### src/rtl/instr_fetch_stage_if.sv
// Fetch-stage bus bundle: instruction-memory request/response, redirect, and the
// {instr, pc} valid/ready output channel. master = fetch stage, slave = its environment.
interface instr_fetch_stage_if #(
  parameter int ADDR_W = 32
);
  logic              imem_en_o;
  logic [ADDR_W-1:0] imem_addr_o;
  logic [31:0]       imem_rdata_i;
  logic              redirect_i;
  logic [ADDR_W-1:0] redirect_pc_i;
  logic              out_valid_o;
  logic              out_ready_i;
  logic [31:0]       out_instr_o;
  logic [ADDR_W-1:0] out_pc_o;
  logic              fetch_done_o;

  modport master (
    output imem_en_o,
    output imem_addr_o,
    input  imem_rdata_i,
    input  redirect_i,
    input  redirect_pc_i,
    output out_valid_o,
    input  out_ready_i,
    output out_instr_o,
    output out_pc_o,
    output fetch_done_o
  );

  modport slave (
    input  imem_en_o,
    input  imem_addr_o,
    output imem_rdata_i,
    output redirect_i,
    output redirect_pc_i,
    input  out_valid_o,
    output out_ready_i,
    input  out_instr_o,
    input  out_pc_o,
    input  fetch_done_o
  );
endinterface

### src/rtl/instr_fetch_stage.sv
// Instruction fetch front-end: issues word-aligned reads to a 1-cycle synchronous
// imem, buffers {pc, instr} in a small FIFO, supports redirect/flush and a PC limit.
//
// state   | meaning
// --------+--------------------------------------------------------------
// S_FETCH | issuing reads while fetch_pc < PC_LIMIT and FIFO credit allows
// S_DRAIN | limit reached; waiting for FIFO and in-flight read to empty
// S_DONE  | all fetched words delivered; fetch_done_o=1 until redirect/reset
module instr_fetch_stage #(
  parameter int                ADDR_W     = 32,
  parameter int                FIFO_DEPTH = 2,
  parameter logic [ADDR_W-1:0] RESET_PC   = '0,
  parameter logic [ADDR_W-1:0] PC_LIMIT   = ADDR_W'(88)
) (
  input  logic                clk,
  input  logic                reset,
  instr_fetch_stage_if.master bus
);

  localparam int PTR_W = (FIFO_DEPTH > 1) ? $clog2(FIFO_DEPTH) : 1;
  localparam int CNT_W = $clog2(FIFO_DEPTH + 1);

  localparam logic [1:0] S_FETCH = 2'd0;
  localparam logic [1:0] S_DRAIN = 2'd1;
  localparam logic [1:0] S_DONE  = 2'd2;

  logic [1:0]        r_state;
  logic [ADDR_W-1:0] r_fetch_pc;
  logic              r_inflight;
  logic [ADDR_W-1:0] r_inflight_pc;
  logic [ADDR_W-1:0] r_fifo_pc    [FIFO_DEPTH];
  logic [31:0]       r_fifo_instr [FIFO_DEPTH];
  logic [PTR_W-1:0]  r_wr_ptr;
  logic [PTR_W-1:0]  r_rd_ptr;
  logic [CNT_W-1:0]  r_count;

  logic              w_empty;
  logic              w_pop;
  logic              w_push;
  logic              w_below_limit;
  logic [CNT_W:0]    w_occupancy;
  logic              w_credit_ok;
  logic              w_issue;

  function automatic logic [PTR_W-1:0] ptr_inc(input logic [PTR_W-1:0] p);
    if (p == PTR_W'(FIFO_DEPTH - 1)) return '0;
    return p + PTR_W'(1);
  endfunction

  assign w_empty       = (r_count == '0);
  assign w_pop         = !w_empty && bus.out_ready_i;
  assign w_push        = r_inflight && !bus.redirect_i;
  assign w_below_limit = (r_fetch_pc < PC_LIMIT);

  // Credit counts the in-flight read so its response always finds a free slot.
  assign w_occupancy = {1'b0, r_count} + (CNT_W + 1)'(r_inflight) - (CNT_W + 1)'(w_pop);
  assign w_credit_ok = (w_occupancy < (CNT_W + 1)'(FIFO_DEPTH));

  assign w_issue = (r_state == S_FETCH) && !reset && !bus.redirect_i &&
                   w_below_limit && w_credit_ok;

  always_ff @(posedge clk) begin
    if (reset) begin
      r_state       <= S_FETCH;
      r_fetch_pc    <= RESET_PC;
      r_inflight    <= 1'b0;
      r_inflight_pc <= '0;
      r_wr_ptr      <= '0;
      r_rd_ptr      <= '0;
      r_count       <= '0;
    end else if (bus.redirect_i) begin
      r_state    <= S_FETCH;
      r_fetch_pc <= {bus.redirect_pc_i[ADDR_W-1:2], 2'b00};
      r_inflight <= 1'b0;
      r_wr_ptr   <= '0;
      r_rd_ptr   <= '0;
      r_count    <= '0;
    end else begin
      r_inflight <= w_issue;
      if (w_issue) begin
        r_inflight_pc <= r_fetch_pc;
        r_fetch_pc    <= r_fetch_pc + ADDR_W'(4);
      end
      if (w_push) r_wr_ptr <= ptr_inc(r_wr_ptr);
      if (w_pop)  r_rd_ptr <= ptr_inc(r_rd_ptr);
      if (w_push && !w_pop)      r_count <= r_count + CNT_W'(1);
      else if (!w_push && w_pop) r_count <= r_count - CNT_W'(1);

      case (r_state)
        S_FETCH: if (!w_below_limit) r_state <= S_DRAIN;
        S_DRAIN: if (w_empty && !r_inflight) r_state <= S_DONE;
        S_DONE:  r_state <= S_DONE;
        default: r_state <= S_FETCH;
      endcase
    end
  end

  // Payload storage needs no reset: out_* are masked to zero while empty.
  always_ff @(posedge clk) begin
    if (!reset && w_push) begin
      r_fifo_pc[r_wr_ptr]    <= r_inflight_pc;
      r_fifo_instr[r_wr_ptr] <= bus.imem_rdata_i;
    end
  end

  assign bus.imem_en_o    = w_issue;
  assign bus.imem_addr_o  = r_fetch_pc;
  assign bus.out_valid_o  = !w_empty;
  assign bus.out_instr_o  = w_empty ? 32'd0 : r_fifo_instr[r_rd_ptr];
  assign bus.out_pc_o     = w_empty ? '0 : r_fifo_pc[r_rd_ptr];
  assign bus.fetch_done_o = (r_state == S_DONE);

endmodule

### src/flat_wrapper.sv
// flat-port wrapper written by rule: the top's interface ports become plain ports
module instr_fetch_stage_flat 
#(
  parameter int                ADDR_W     = 32,
  parameter int                FIFO_DEPTH = 2,
  parameter logic [ADDR_W-1:0] RESET_PC   = '0,
  parameter logic [ADDR_W-1:0] PC_LIMIT   = ADDR_W'(88)
)
  (clk, reset, bus_imem_en_o, bus_imem_addr_o, bus_imem_rdata_i, bus_redirect_i, bus_redirect_pc_i, bus_out_valid_o, bus_out_ready_i, bus_out_instr_o, bus_out_pc_o, bus_fetch_done_o);
  instr_fetch_stage_if #(.ADDR_W(ADDR_W)) bus_i ();
  input  logic clk;
  input  logic reset;
  output wire logic [$bits(bus_i.imem_en_o)-1:0] bus_imem_en_o;
  output wire logic [$bits(bus_i.imem_addr_o)-1:0] bus_imem_addr_o;
  input wire logic [$bits(bus_i.imem_rdata_i)-1:0] bus_imem_rdata_i;
  input wire logic [$bits(bus_i.redirect_i)-1:0] bus_redirect_i;
  input wire logic [$bits(bus_i.redirect_pc_i)-1:0] bus_redirect_pc_i;
  output wire logic [$bits(bus_i.out_valid_o)-1:0] bus_out_valid_o;
  input wire logic [$bits(bus_i.out_ready_i)-1:0] bus_out_ready_i;
  output wire logic [$bits(bus_i.out_instr_o)-1:0] bus_out_instr_o;
  output wire logic [$bits(bus_i.out_pc_o)-1:0] bus_out_pc_o;
  output wire logic [$bits(bus_i.fetch_done_o)-1:0] bus_fetch_done_o;
  assign bus_imem_en_o = bus_i.imem_en_o;
  assign bus_imem_addr_o = bus_i.imem_addr_o;
  assign bus_i.imem_rdata_i = bus_imem_rdata_i;
  assign bus_i.redirect_i = bus_redirect_i;
  assign bus_i.redirect_pc_i = bus_redirect_pc_i;
  assign bus_out_valid_o = bus_i.out_valid_o;
  assign bus_i.out_ready_i = bus_out_ready_i;
  assign bus_out_instr_o = bus_i.out_instr_o;
  assign bus_out_pc_o = bus_i.out_pc_o;
  assign bus_fetch_done_o = bus_i.fetch_done_o;
  instr_fetch_stage #(.ADDR_W(ADDR_W), .FIFO_DEPTH(FIFO_DEPTH), .RESET_PC(RESET_PC), .PC_LIMIT(PC_LIMIT)) u_core (.clk(clk), .reset(reset), .bus(bus_i));
endmodule
### config.mk
export PLATFORM = asap7
export DESIGN_NAME = instr_fetch_stage_flat
export DESIGN_NICKNAME = d
export VERILOG_FILES = /design/src/rtl/instr_fetch_stage_if.sv /design/src/rtl/instr_fetch_stage.sv /design/src/flat_wrapper.sv
export SDC_FILE = /design/constraint.sdc
export NUM_CORES = 1
export LEC_CHECK = 0
export BUFFER_PORTS_ARGS = -buffer_cell BUFx2_ASAP7_75t_R
export CELL_PAD_IN_SITES_DETAIL_PLACEMENT = 0
export CELL_PAD_IN_SITES_GLOBAL_PLACEMENT = 1
export CORE_MARGIN = 0.5
export CORE_UTILIZATION = 40
export CORNER = TC
export CTS_CLUSTER_SIZE = 12
export DETAILED_ROUTE_END_ITERATION = 12
export PLACE_DENSITY_LB_ADDON = 0.25
export SLEW_MARGIN = 5
export SYNTH_ARGS = -nofsm -noshare
export SYNTH_HDL_FRONTEND = slang
export SYNTH_SLANG_ARGS = --single-unit
### constraint.sdc
# times in ps, capacitances in fF
create_clock -name clk -period 590 [get_ports clk]
set_input_delay 59 -clock clk [delete_from_list [all_inputs] [get_ports clk]]
set_output_delay 59 -clock clk [all_outputs]
set_load 0.5 [all_outputs]
==> reports/metrics.yaml, run 1 <==
finish:
  final_cells: 1217
  synthToLayoutAreaGrowth_pct: 17.2
  fin_nets: 1144
  insertedDiodeCount: 0
  finalInstanceArea_um2: 142
  final_core_util_pct: 47.3
  layout-drive-gt1-share_pct: 42.1
worst_setup_path:
  r2r_cells: 6
  critPathMaxFanout: 43
  crit_required_ps: 531
  path_class: "reg -> out"
  endpoint_kind: "output port"
  worst_setup_path_start_kind: "register"
  crit_arrival_ps: 384
power_and_ir_drop:
  clkPwrFrac_pct: 45.2
  p_sw_share_pct: 22.7
  seqPwrFrac_pct: 48.7
  leakagePower_nw: 144
  switchingPower_uw: 188
  p_int_uw: 642
  combinationalPowerShare_pct: 6.0
  powerDensity_mw_per_mm2: 5870
  peakVddDrop_v: 0.00220
clocking:
  clock_latency_ps: 88
  tritoncts: "done"
  cts_sinks: 192
  cts_setup_buffers: 0
  clockRootBuffer: "BUFx4"
  htreeDepth: 4
  clockBufferDepth: 2
  clkTransAtPathRegs_ps: 19
  numCtsBuffers: 17
global_route:
  grt-ovfl-total: 0
  grt_use_total_pct: 7.74
  grt_pass1_vias: 7098
  grt_pass1_wl_mm: 3.39
  grt_max_degree: 83
sta:
  period_needed_ps: 443
  tightest_slew_ps: 228
  maxSlewHeadroom_pct: 28.9
  fmax_ghz: 2.26
  clock_skew_ps: 7.35
  rsz0062_at_grt: "no"
  hold-worst-slack_ps: 6.88
  post-route-period-util_pct: 75.1
  hold_violations: 0
  tns_ps: 0
  finalSetupViolCount: 0
  drv_slew: 0
place:
  place_area_um2: 132
  dp.cells: 1153
  dpl.hpwl_mm: 1.37
  place_congestion: 0.539
  port_buffers: 160
yosys:
  syn_inst: 922
  ys_warn_count: 1
  synthArstFlopShare_pct: 0
  postSynthAreaPerCell_um2: 0.131
  ys_seq_elements: 192
  synth_seq_area_share_pct: 46.3
  ys_types: 29
  ys.flop_type: "DFFHQNx1"
  synth.cell_area_um2: 121
min_path:
  whs_path_depth: 3
  worstHoldPathType: "in -> reg"
floorplanning:
  num_rows: 64
  chipWidth_um: 18.4
  io-pin-count: 167
  die_height_um: 18.4
  dieArea_um2: 338
  start_util_pct: 40.3
  core_um2: 300
status:
  status: "complete, no violations"
detailed_routing:
  ant_nets: 0
  viasPerCell: 6.33
  first_iter_violations: 164
  drc: 0
  routedWlPerCell_um: 1.75
  vias: 7698
  wl_mm: 2.13
  firstDrtPassIters: 3
job:
  drv_cap: 0
## path summary, 6_finish.rpt
kind	slack, ps	start	to
max reg2reg	211	u_core.r_state[1]$_SDFFE_PP0P_	u_core.r_inflight_pc[10]$_SDFFE_PP0P_
min	7	bus_redirect_pc_i[11]	u_core.bus.imem_addr_o[11]$_SDFFE_PP0P_
max	147	u_core.r_count[1]$_SDFFE_PP0P_	bus_out_instr_o[0]
min reg2reg	54	u_core.r_fifo_pc[0][13]$_DFFE_PP_	u_core.r_fifo_pc[0][13]$_DFFE_PP_
## through the flow
stage	setup slack, ps	power [mW]
after floorplan	306	0.453
after detailed placement	189	0.466
after CTS	137	0.838
after global placement	191	0.466
final	147	0.831
after global routing	123	0.850
## synthesized netlist by cell type (10+ instances only)
master      n  area (um2)
AOI21x1    27        3.15
NAND2x1   112        9.80
OA21x2     41        4.18
AND4x1     12        1.22
BUFx2      65        4.74
NOR2x2     20        2.92
AND3x1     10       0.875
INVx1     113        4.94
AO21x1     84        7.35
DFFHQNx1  192        56.0
AND2x2     77        6.74
OA211x2    76        8.86
NOR2x1     60        5.25
## per-layer routing
| layer | global-route usage [%] | routed length (um) |
|---|---|---|
| M2 | 18.8 | 968 |
| M3 | 13.8 | 931 |
| M4 | 3.23 | 165 |
| M5 | 2.30 | 62 |
| M6 | 0 | 0 |
| M7 | 0 | 0 |
## final cells by class
cell class	instances	area (um2)
fillers	1567	158
flip-flops and latches	192	56.0
multi-input cells	546	54.2
repair buffers	202	15.0
clock buffers	23	5.67
inverters	113	4.94
well taps	128	3.73
clock inverters	9	1.91
tie cells	4	0.175
## state kept, by name, indices dropped and copies added, names as in the netlist, named ones only
register	flops
u_core.bus.imem_addr_o	30
u_core.r_count	2
u_core.r_fifo_instr	64
u_core.r_fifo_pc	60
u_core.r_inflight	1
u_core.r_inflight_pc	30
u_core.r_rd_ptr	1
u_core.r_state	2
u_core.r_wr_ptr	1
## critical path, stage by stage, from the launching register on
cell      delay (ps)
DFFHQNx1          69
NAND2x1           86
BUFx3             77
OA211x2           41
BUFx2             20
## cell families (layout without fill, tap and decap cells)
group           count (synthesis)  after routing  share of synthesized area [%]
simple gates                  310            310                           24.3
flops                         192            192                           46.3
other cells                     1              4                         0.0362
xor+xnor                        2              2                          0.265
compound gates                234            234                           20.3
buf+inv                       183            347                           8.83
## power groups by stage
stage	Combinational (mW)	Clock, mW	Sequential (mW)
2_1_floorplan	0.0350	0	0.418
3_3_place_gp	0.0464	0	0.420
3_5_place_dp	0.0464	0	0.420
4_1_cts	0.0504	0.382	0.405
5_1_grt	0.0529	0.392	0.405
6_report	0.0500	0.376	0.405
## cells in the final DEF (no fill, tap or decap), types with 2 or more instances in the layout
| master | synthesis | layout |
|---|---|---|
| OA31x2 | 2 | 2 |
| NAND2x1 | 112 | 112 |
| AND5x1 | 5 | 5 |
| AO32x1 | 2 | 2 |
| AOI21x1 | 27 | 27 |
| AO21x1 | 84 | 84 |
| BUFx3 | 1 | 7 |
| OA21x2 | 41 | 41 |
| TIELOx1 | 1 | 4 |
| CKINVDCx5p33 | 0 | 2 |
| OR4x1 | 3 | 3 |
| BUFx10 | 0 | 16 |
| DFFHQNx1 | 192 | 191 |
| AND2x2 | 77 | 77 |
| OR2x2 | 2 | 2 |
| AND3x1 | 10 | 10 |
| NOR2x2 | 20 | 20 |
| BUFx2 | 65 | 192 |
| INVx5 | 0 | 3 |
| CKINVDCx6p67 | 0 | 2 |
| AND5x2 | 3 | 3 |
| NOR2x1 | 60 | 60 |
| BUFx24 | 0 | 5 |
| OA211x2 | 76 | 76 |
| OR3x1 | 5 | 5 |
| BUFx6f | 0 | 3 |
| INVx1 | 113 | 113 |
| AND4x1 | 12 | 12 |
## repair_timing
| item | in CTS | in global routing |
|---|---|---|
| setup endpoints to repair | 0 | 0 |
| gates resized for setup | 0 | 0 |
| endpoints found under the hold margin | 64 | 0 |
| hold buffers | 32 | 0 |
Power figures use the tool's default switching activity.
==> inputs of run 2 (changes only) <==
==> constraint.sdc (replaced) <==
# times in ps, capacitances in fF
create_clock -name clk -period 379 [get_ports clk]
set_input_delay 37.9 -clock clk [delete_from_list [all_inputs] [get_ports clk]]
set_output_delay 37.9 -clock clk [all_outputs]
set_load 0.5 [all_outputs]
==> run 2 against run 1 <==
Global-route usage grew 0.26 points; combinational power grew 95%; critical endpoint is now bus_imem_en_o; sequential power is 56% higher.
==> reports/metrics.yaml, run 2 (synthesis results as in run 1) <==
clocking:
  postCtsResizedCells: 0
  tritoncts: "done"
  cts_sinks: 192
  numCtsBuffers: 17
  clock_latency_ps: 89
  htreeDepth: 4
  clockRootBuffer: "BUFx4"
  clockBufferDepth: 2
  clkTransAtPathRegs_ps: 19
sta:
  clock_skew_ps: 7.46
  rsz0062_at_grt: "no"
  fmax_ghz: 2.82
  period_needed_ps: 354
  maxSlewHeadroom_pct: 35.1
  hold-worst-slack_ps: 5.85
  drv_slew: 0
  finalSetupViolCount: 0
  hold_violations: 0
  tightest_slew_ps: 208
  post-route-period-util_pct: 93.4
  tns_ps: 0
finish:
  regMostFlops: "u_core.r_fifo_instr"
  insertedDiodeCount: 0
  fin_nets: 1260
  synthToLayoutAreaGrowth_pct: 24.0
  largest_reg_flops: 64
  final_cell_mix: "BUFx2 (300), DFFHQNx1 (191), INVx1 (113)"
  layout-drive-gt1-share_pct: 47.6
  area.sequential_um2: 56.0
  multi_input_area_um2: 54.2
  final_common_cell: "BUFx2"
  nFillCells: 1621
  final_core_util_pct: 50.0
  finalInstanceArea_um2: 150
  reg_top3: "u_core.r_fifo_instr: 64 flops, u_core.r_fifo_pc: 60 flops"
place:
  dpl.hpwl_mm: 1.39
  port_buffers: 160
  place_congestion: 0.525
  place_area_um2: 133
power_and_ir_drop:
  leakagePower_nw: 154
  powerDensity_mw_per_mm2: 8690
  peakVddDrop_v: 0.00289
detailed_routing:
  drc: 0
  wl_mm: 2.24
  ant_nets: 0
  routedWlPerCell_um: 1.68
  firstDrtPassIters: 3
  viasPerCell: 6.23
  first_iter_violations: 163
  vias: 8307
worst_setup_path:
  reg2reg_slack_ps: 59
  regToRegEndpoint: "u_core.bus.imem_addr_o[2]$_SDFFE_PP0P_"
  crit_required_ps: 341
  endpoint: "bus_imem_en_o"
  r2r_cells: 6
  crit_arrival_ps: 316
  rr_startpoint: "u_core.bus.imem_addr_o[9]$_SDFFE_PP0P_"
  endpoint_kind: "output port"
  critPathMaxFanout: 6
  path_class: "reg -> out"
  worst_setup_path_start_kind: "register"
  crit_start: "u_core.r_state[1]$_SDFFE_PP0P_"
floorplanning:
  start_util_pct: 40.3
  core_um2: 300
  chipWidth_um: 18.4
  dieArea_um2: 338
  io-pin-count: 167
  die_height_um: 18.4
  num_rows: 64
min_path:
  worstHoldPathType: "in -> reg"
global_route:
  grt_pass1_wl_mm: 3.51
  grt_pass1_vias: 7551
  grt_use_total_pct: 8.00
  grt_max_degree: 63
  grt-ovfl-total: 0
status:
  status: "complete, no violations"
job:
  drv_cap: 0
-- run 2: cell types whose count changed in the layout (fill, tap and decap cells not counted) --
| cell | before | now |
|---|---|---|
| BUFx3 | 7 | 12 |
| INVx5 | 3 | 2 |
| CKINVDCx6p67 | 2 | 0 |
| INVx3 | 0 | 2 |
| BUFx2 | 192 | 300 |
| BUFx6f | 3 | 7 |
-- run 2: cell type report --
| type | instances | area share, % |
|---|---|---|
| Timing Repair Buffer | 318 | 16.0 |
| Tap cell | 128 | 2.49 |
| Sequential cell | 192 | 37.4 |
| Multi-Input combinational cell | 546 | 36.1 |
| Clock inverter | 8 | 0.837 |
| Inverter | 113 | 3.30 |
| Tie cell | 4 | 0.117 |
| Clock buffer | 24 | 3.80 |
-- run 2: critical path, cell delays in order (launching register included) --
cell and delay [ps]:
DFFHQNx1 66, AND4x1 41, AND5x2 45, AND5x2 50, BUFx2 25
-- run 2: report_power, final --
group | internal (mW) | switching, mW
sequential | 0.617 | 0.0135
clock | 0.334 | 0.240
combinational | 0.0596 | 0.0378
-- run 2: how the worst min path moves through the flow --
stage	from	to	slack, ps	depth (start not counted)
after floorplan	bus_imem_rdata_i[10]	u_core.r_fifo_instr[1][10]$_DFFE_PP_	46	1
after global placement	u_core.r_fifo_pc[0][16]$_DFFE_PP_	u_core.r_fifo_pc[0][16]$_DFFE_PP_	54	1
after detailed placement	u_core.r_fifo_pc[0][20]$_DFFE_PP_	u_core.r_fifo_pc[0][20]$_DFFE_PP_	55	1
after CTS	bus_redirect_pc_i[25]	u_core.bus.imem_addr_o[25]$_SDFFE_PP0P_	0.1	4
after global routing	bus_imem_rdata_i[22]	u_core.r_fifo_instr[0][22]$_DFFE_PP_	-0.1	4
final	bus_imem_rdata_i[10]	u_core.r_fifo_instr[1][10]$_DFFE_PP_	6	4
-- run 2: what timing repair did --
item                                    in CTS  in global routing
endpoints found under the setup margin       0                  2
hold endpoints to repair                    96                 46
hold buffers                               107                 31
setup buffers                                0                  1
-- run 2: per-layer routing --
layer  track usage (%)  wire (um)  part of all wire, %  up-vias
M1                   -          -                    -     3518
M2                18.9        994                   44     4366
M3                14.8       1020                   45      331
M4                3.20        167                  7.5       92
M5                2.43         60                  2.7        0
M6                   0          0                    0        0
M7                   0          0                    0        -
-- run 2: through the flow --
stage / power, mW / setup slack [ps] / std cells
after floorplan: 0.705 / 102 / 925
after global placement: 0.726 / 53.1 / 1162
after detailed placement: 0.726 / 52.2 / 1162
after CTS: 1.31 / 10.5 / 1301
after global routing: 1.33 / 8.82 / 1333
final: 1.30 / 24.8 / 1333
==> inputs of run 3 (changes only) <==
--- a/config.mk
+++ b/config.mk
@@ -5,6 +5,7 @@
 export SDC_FILE = /design/constraint.sdc
 export NUM_CORES = 1
 export LEC_CHECK = 0
+export ABC_AREA = 1
 export BUFFER_PORTS_ARGS = -buffer_cell BUFx2_ASAP7_75t_R
 export CELL_PAD_IN_SITES_DETAIL_PLACEMENT = 0
 export CELL_PAD_IN_SITES_GLOBAL_PLACEMENT = 1
==> run 3 against run 2 <==
Setup slack got worse by 7.7 ps; clock skew increased by 1.0 ps; non-clock buffer count decreased by 15; via count increased by 0.82%; sequential share of layout area decreased by 0.63 points; combinational power increased by 46%; cell count increased by 4.2%; global-route usage about the same; final area increased by 1.7%; clock power decreased by 17%; count of clock-buffer cells in the layout decreased by 6; largest cell class is now multi-input gates.
==> reports/metrics.yaml, run 3 <==
status:
  status: "complete, no violations"
worst_setup_path:
  critPathMaxFanout: 36
  crit_start: "u_core.r_count[1]$_SDFFE_PP0P_"
  crit_cells: 5
  critical_path.cell_chain: "AND2x2, INVx4, BUFx4f, OA211x2, BUFx2"
  r2r_cells: 9
  endpoint_kind: "output port"
  max_stage_delay_ps: 68
  crit_family: "buffers and inverters"
  critPathBufInv: 3
  crit_arrival_ps: 324
  path_class: "reg -> out"
  worst_setup_path_start_kind: "register"
  crit_required_ps: 341
  rr_startpoint: "u_core.r_count[1]$_SDFFE_PP0P_"
  cpMaxStageDelayCell: "DFFHQNx1"
place:
  place_area_um2: 136
  dp_slack_ps: 78.4
  dpl.hpwl_mm: 1.40
  port_buffers: 160
  dp.cells: 1230
  place_congestion: 0.528
finish:
  final_cell_mix: "BUFx2 (286), DFFHQNx1 (191), NOR2x1 (148)"
  nFillCells: 1711
  largest_reg_flops: 64
  insertedDiodeCount: 0
  final_cells: 1389
  reg_top3: "u_core.r_fifo_instr: 64 flops, u_core.r_fifo_pc: 60 flops"
  finalInstanceArea_um2: 152
  fin_nets: 1314
  multi_input_area_um2: 56.7
  synthToLayoutAreaGrowth_pct: 22.3
  final_common_cell: "BUFx2"
  regMostFlops: "u_core.r_fifo_instr"
  final_core_util_pct: 49.3
  layout-drive-gt1-share_pct: 34.9
  area.sequential_um2: 56.0
yosys:
  ys.flop_type: "DFFHQNx1"
  ys_seq_elements: 192
  yosys.area.top_type_share_pct: 44.9
  synth_common_cells: "DFFHQNx1 (192), NOR2x1 (148), AO21x1 (138)"
  synthArstFlopShare_pct: 0
  ys_types: 25
  syn_inst: 991
  yosysTopAreaCell: "DFFHQNx1"
  postSynthAreaPerCell_um2: 0.126
  synth_most_common_cell: "DFFHQNx1"
  synth.cell_area_um2: 125
  synth_seq_area_share_pct: 44.9
  yosys-top-cells-area: "DFFHQNx1 (45%), NOR2x1 (10%), AO21x1 (9.7%), NAND2x1 (9.1%), OA211x2 (5.9%)"
  ys_warn_count: 1
global_route:
  grt_use_total_pct: 8.03
  grt-ovfl-total: 0
  grt_pass1_wl_mm: 3.62
  grt_pass1_vias: 8131
  grt_max_degree: 69
clocking:
  clockBufferDepth: 2
  clock_latency_ps: 89
  numCtsBuffers: 17
  clockRootBuffer: "BUFx4"
  htreeDepth: 4
  clkTransAtPathRegs_ps: 23
  cts_sinks: 192
  tritoncts: "done"
sta:
  fmax_ghz: 2.76
  hold_violations: 0
  setup_slack_ps: 17.1
  finalSetupViolCount: 0
  tightest_slew_ps: 154
  tns_ps: 0
  maxSlewHeadroom_pct: 51.8
  hold-worst-slack_ps: 4.87
  drv_slew: 0
  rsz0062_at_grt: "no"
  clock_skew_ps: 8.49
  post-route-period-util_pct: 95.5
  period_needed_ps: 362
floorplanning:
  dieArea_um2: 348
  chipWidth_um: 18.7
  core_um2: 309
  io-pin-count: 167
  num_rows: 65
  die_height_um: 18.7
  start_util_pct: 40.3
detailed_routing:
  viasPerCell: 6.03
  first_iter_violations: 142
  wl_mm: 2.19
  firstDrtPassIters: 4
  drc: 0
  ant_nets: 0
  vias: 8375
  routedWlPerCell_um: 1.58
job:
  drv_cap: 0
power_and_ir_drop:
  finalPower_mw: 1.28
  peakVddDrop_v: 0.00397
  powerDensity_mw_per_mm2: 8410
  leakagePower_nw: 140
min_path:
  whs_path_depth: 5
  min-delay-start: "bus_redirect_pc_i[8]"
  worstHoldPathType: "in -> reg"
==> run 3: cell types whose count changed after synthesis, sizes merged, moves of 19 or more <==
| cell | before | now |
|---|---|---|
| INV | 113 | 135 |
| NOR2 | 80 | 151 |
| AND2 | 77 | 14 |
| AND3 | 10 | 30 |
| NAND2 | 112 | 131 |
| AO21 | 84 | 138 |
| OA21 | 41 | 4 |
==> run 3: final timing paths <==
check | end | slack [ps]
max | bus_out_instr_o[28] | 17
min reg2reg | u_core.r_inflight_pc[6]$_SDFFE_PP0P_ | 60
max reg2reg | u_core.r_inflight_pc[10]$_SDFFE_PP0P_ | 69
min | u_core.bus.imem_addr_o[8]$_SDFFE_PP0P_ | 5
==> run 3: power by group <==
part / switching, mW / internal, mW
Combinational: 0.0605 / 0.0812
Sequential: 0.0256 / 0.636
Clock: 0.256 / 0.223
Total: 0.342 / 0.941
==> run 3: layout make-up <==
type | count | area share (%)
clock buffers | 18 | 2.34
inverters | 135 | 4.00
tie cells | 4 | 0.115
clock inverters | 14 | 2.00
multi-input cells | 593 | 37.2
flip-flops and latches | 192 | 36.7
well taps | 130 | 2.49
repair buffers | 303 | 15.1
==> run 3: worst min-delay path, delay by kind of cell <==
| family | cells | cell delay [ps] |
|---|---|---|
| AO/OA/AOI/OAI | 1 | 9 |
| buffers and inverters | 3 | 49 |
| AND/OR/NAND/NOR | 1 | 10 |
==> run 3: kinds of logic (layout without fill, tap and decap cells) <==
group,after synthesis,in the layout,share of synthesized area (%)
simple gates,339,339,24.8
compound gates,247,247,19.8
buf+inv,205,470,9.54
flops,192,192,44.9
xor+xnor,7,7,0.901
other cells,1,4,0.0351
==> run 3: repair_timing <==
action	in CTS	in global routing
pin swaps	1	0
hold buffers	116	10
hold endpoints to repair	98	11
setup endpoints to repair	30	29
gates cloned	0	0
setup buffers	1	0
resized for setup	1	3
==> run 3: metal layers <==
metal  up-vias  part of all wire [%]  wire length (um)  global-route usage (%)
M1        3634                     -                 -                       -
M2        4379                    44               970                    18.6
M3         269                    47              1030                    16.0
M4          93                   6.2               137                    2.54
M5           0                   2.5                55                    1.96
M6           0                     0                 0                       0
M7           -                     0                 0                       0
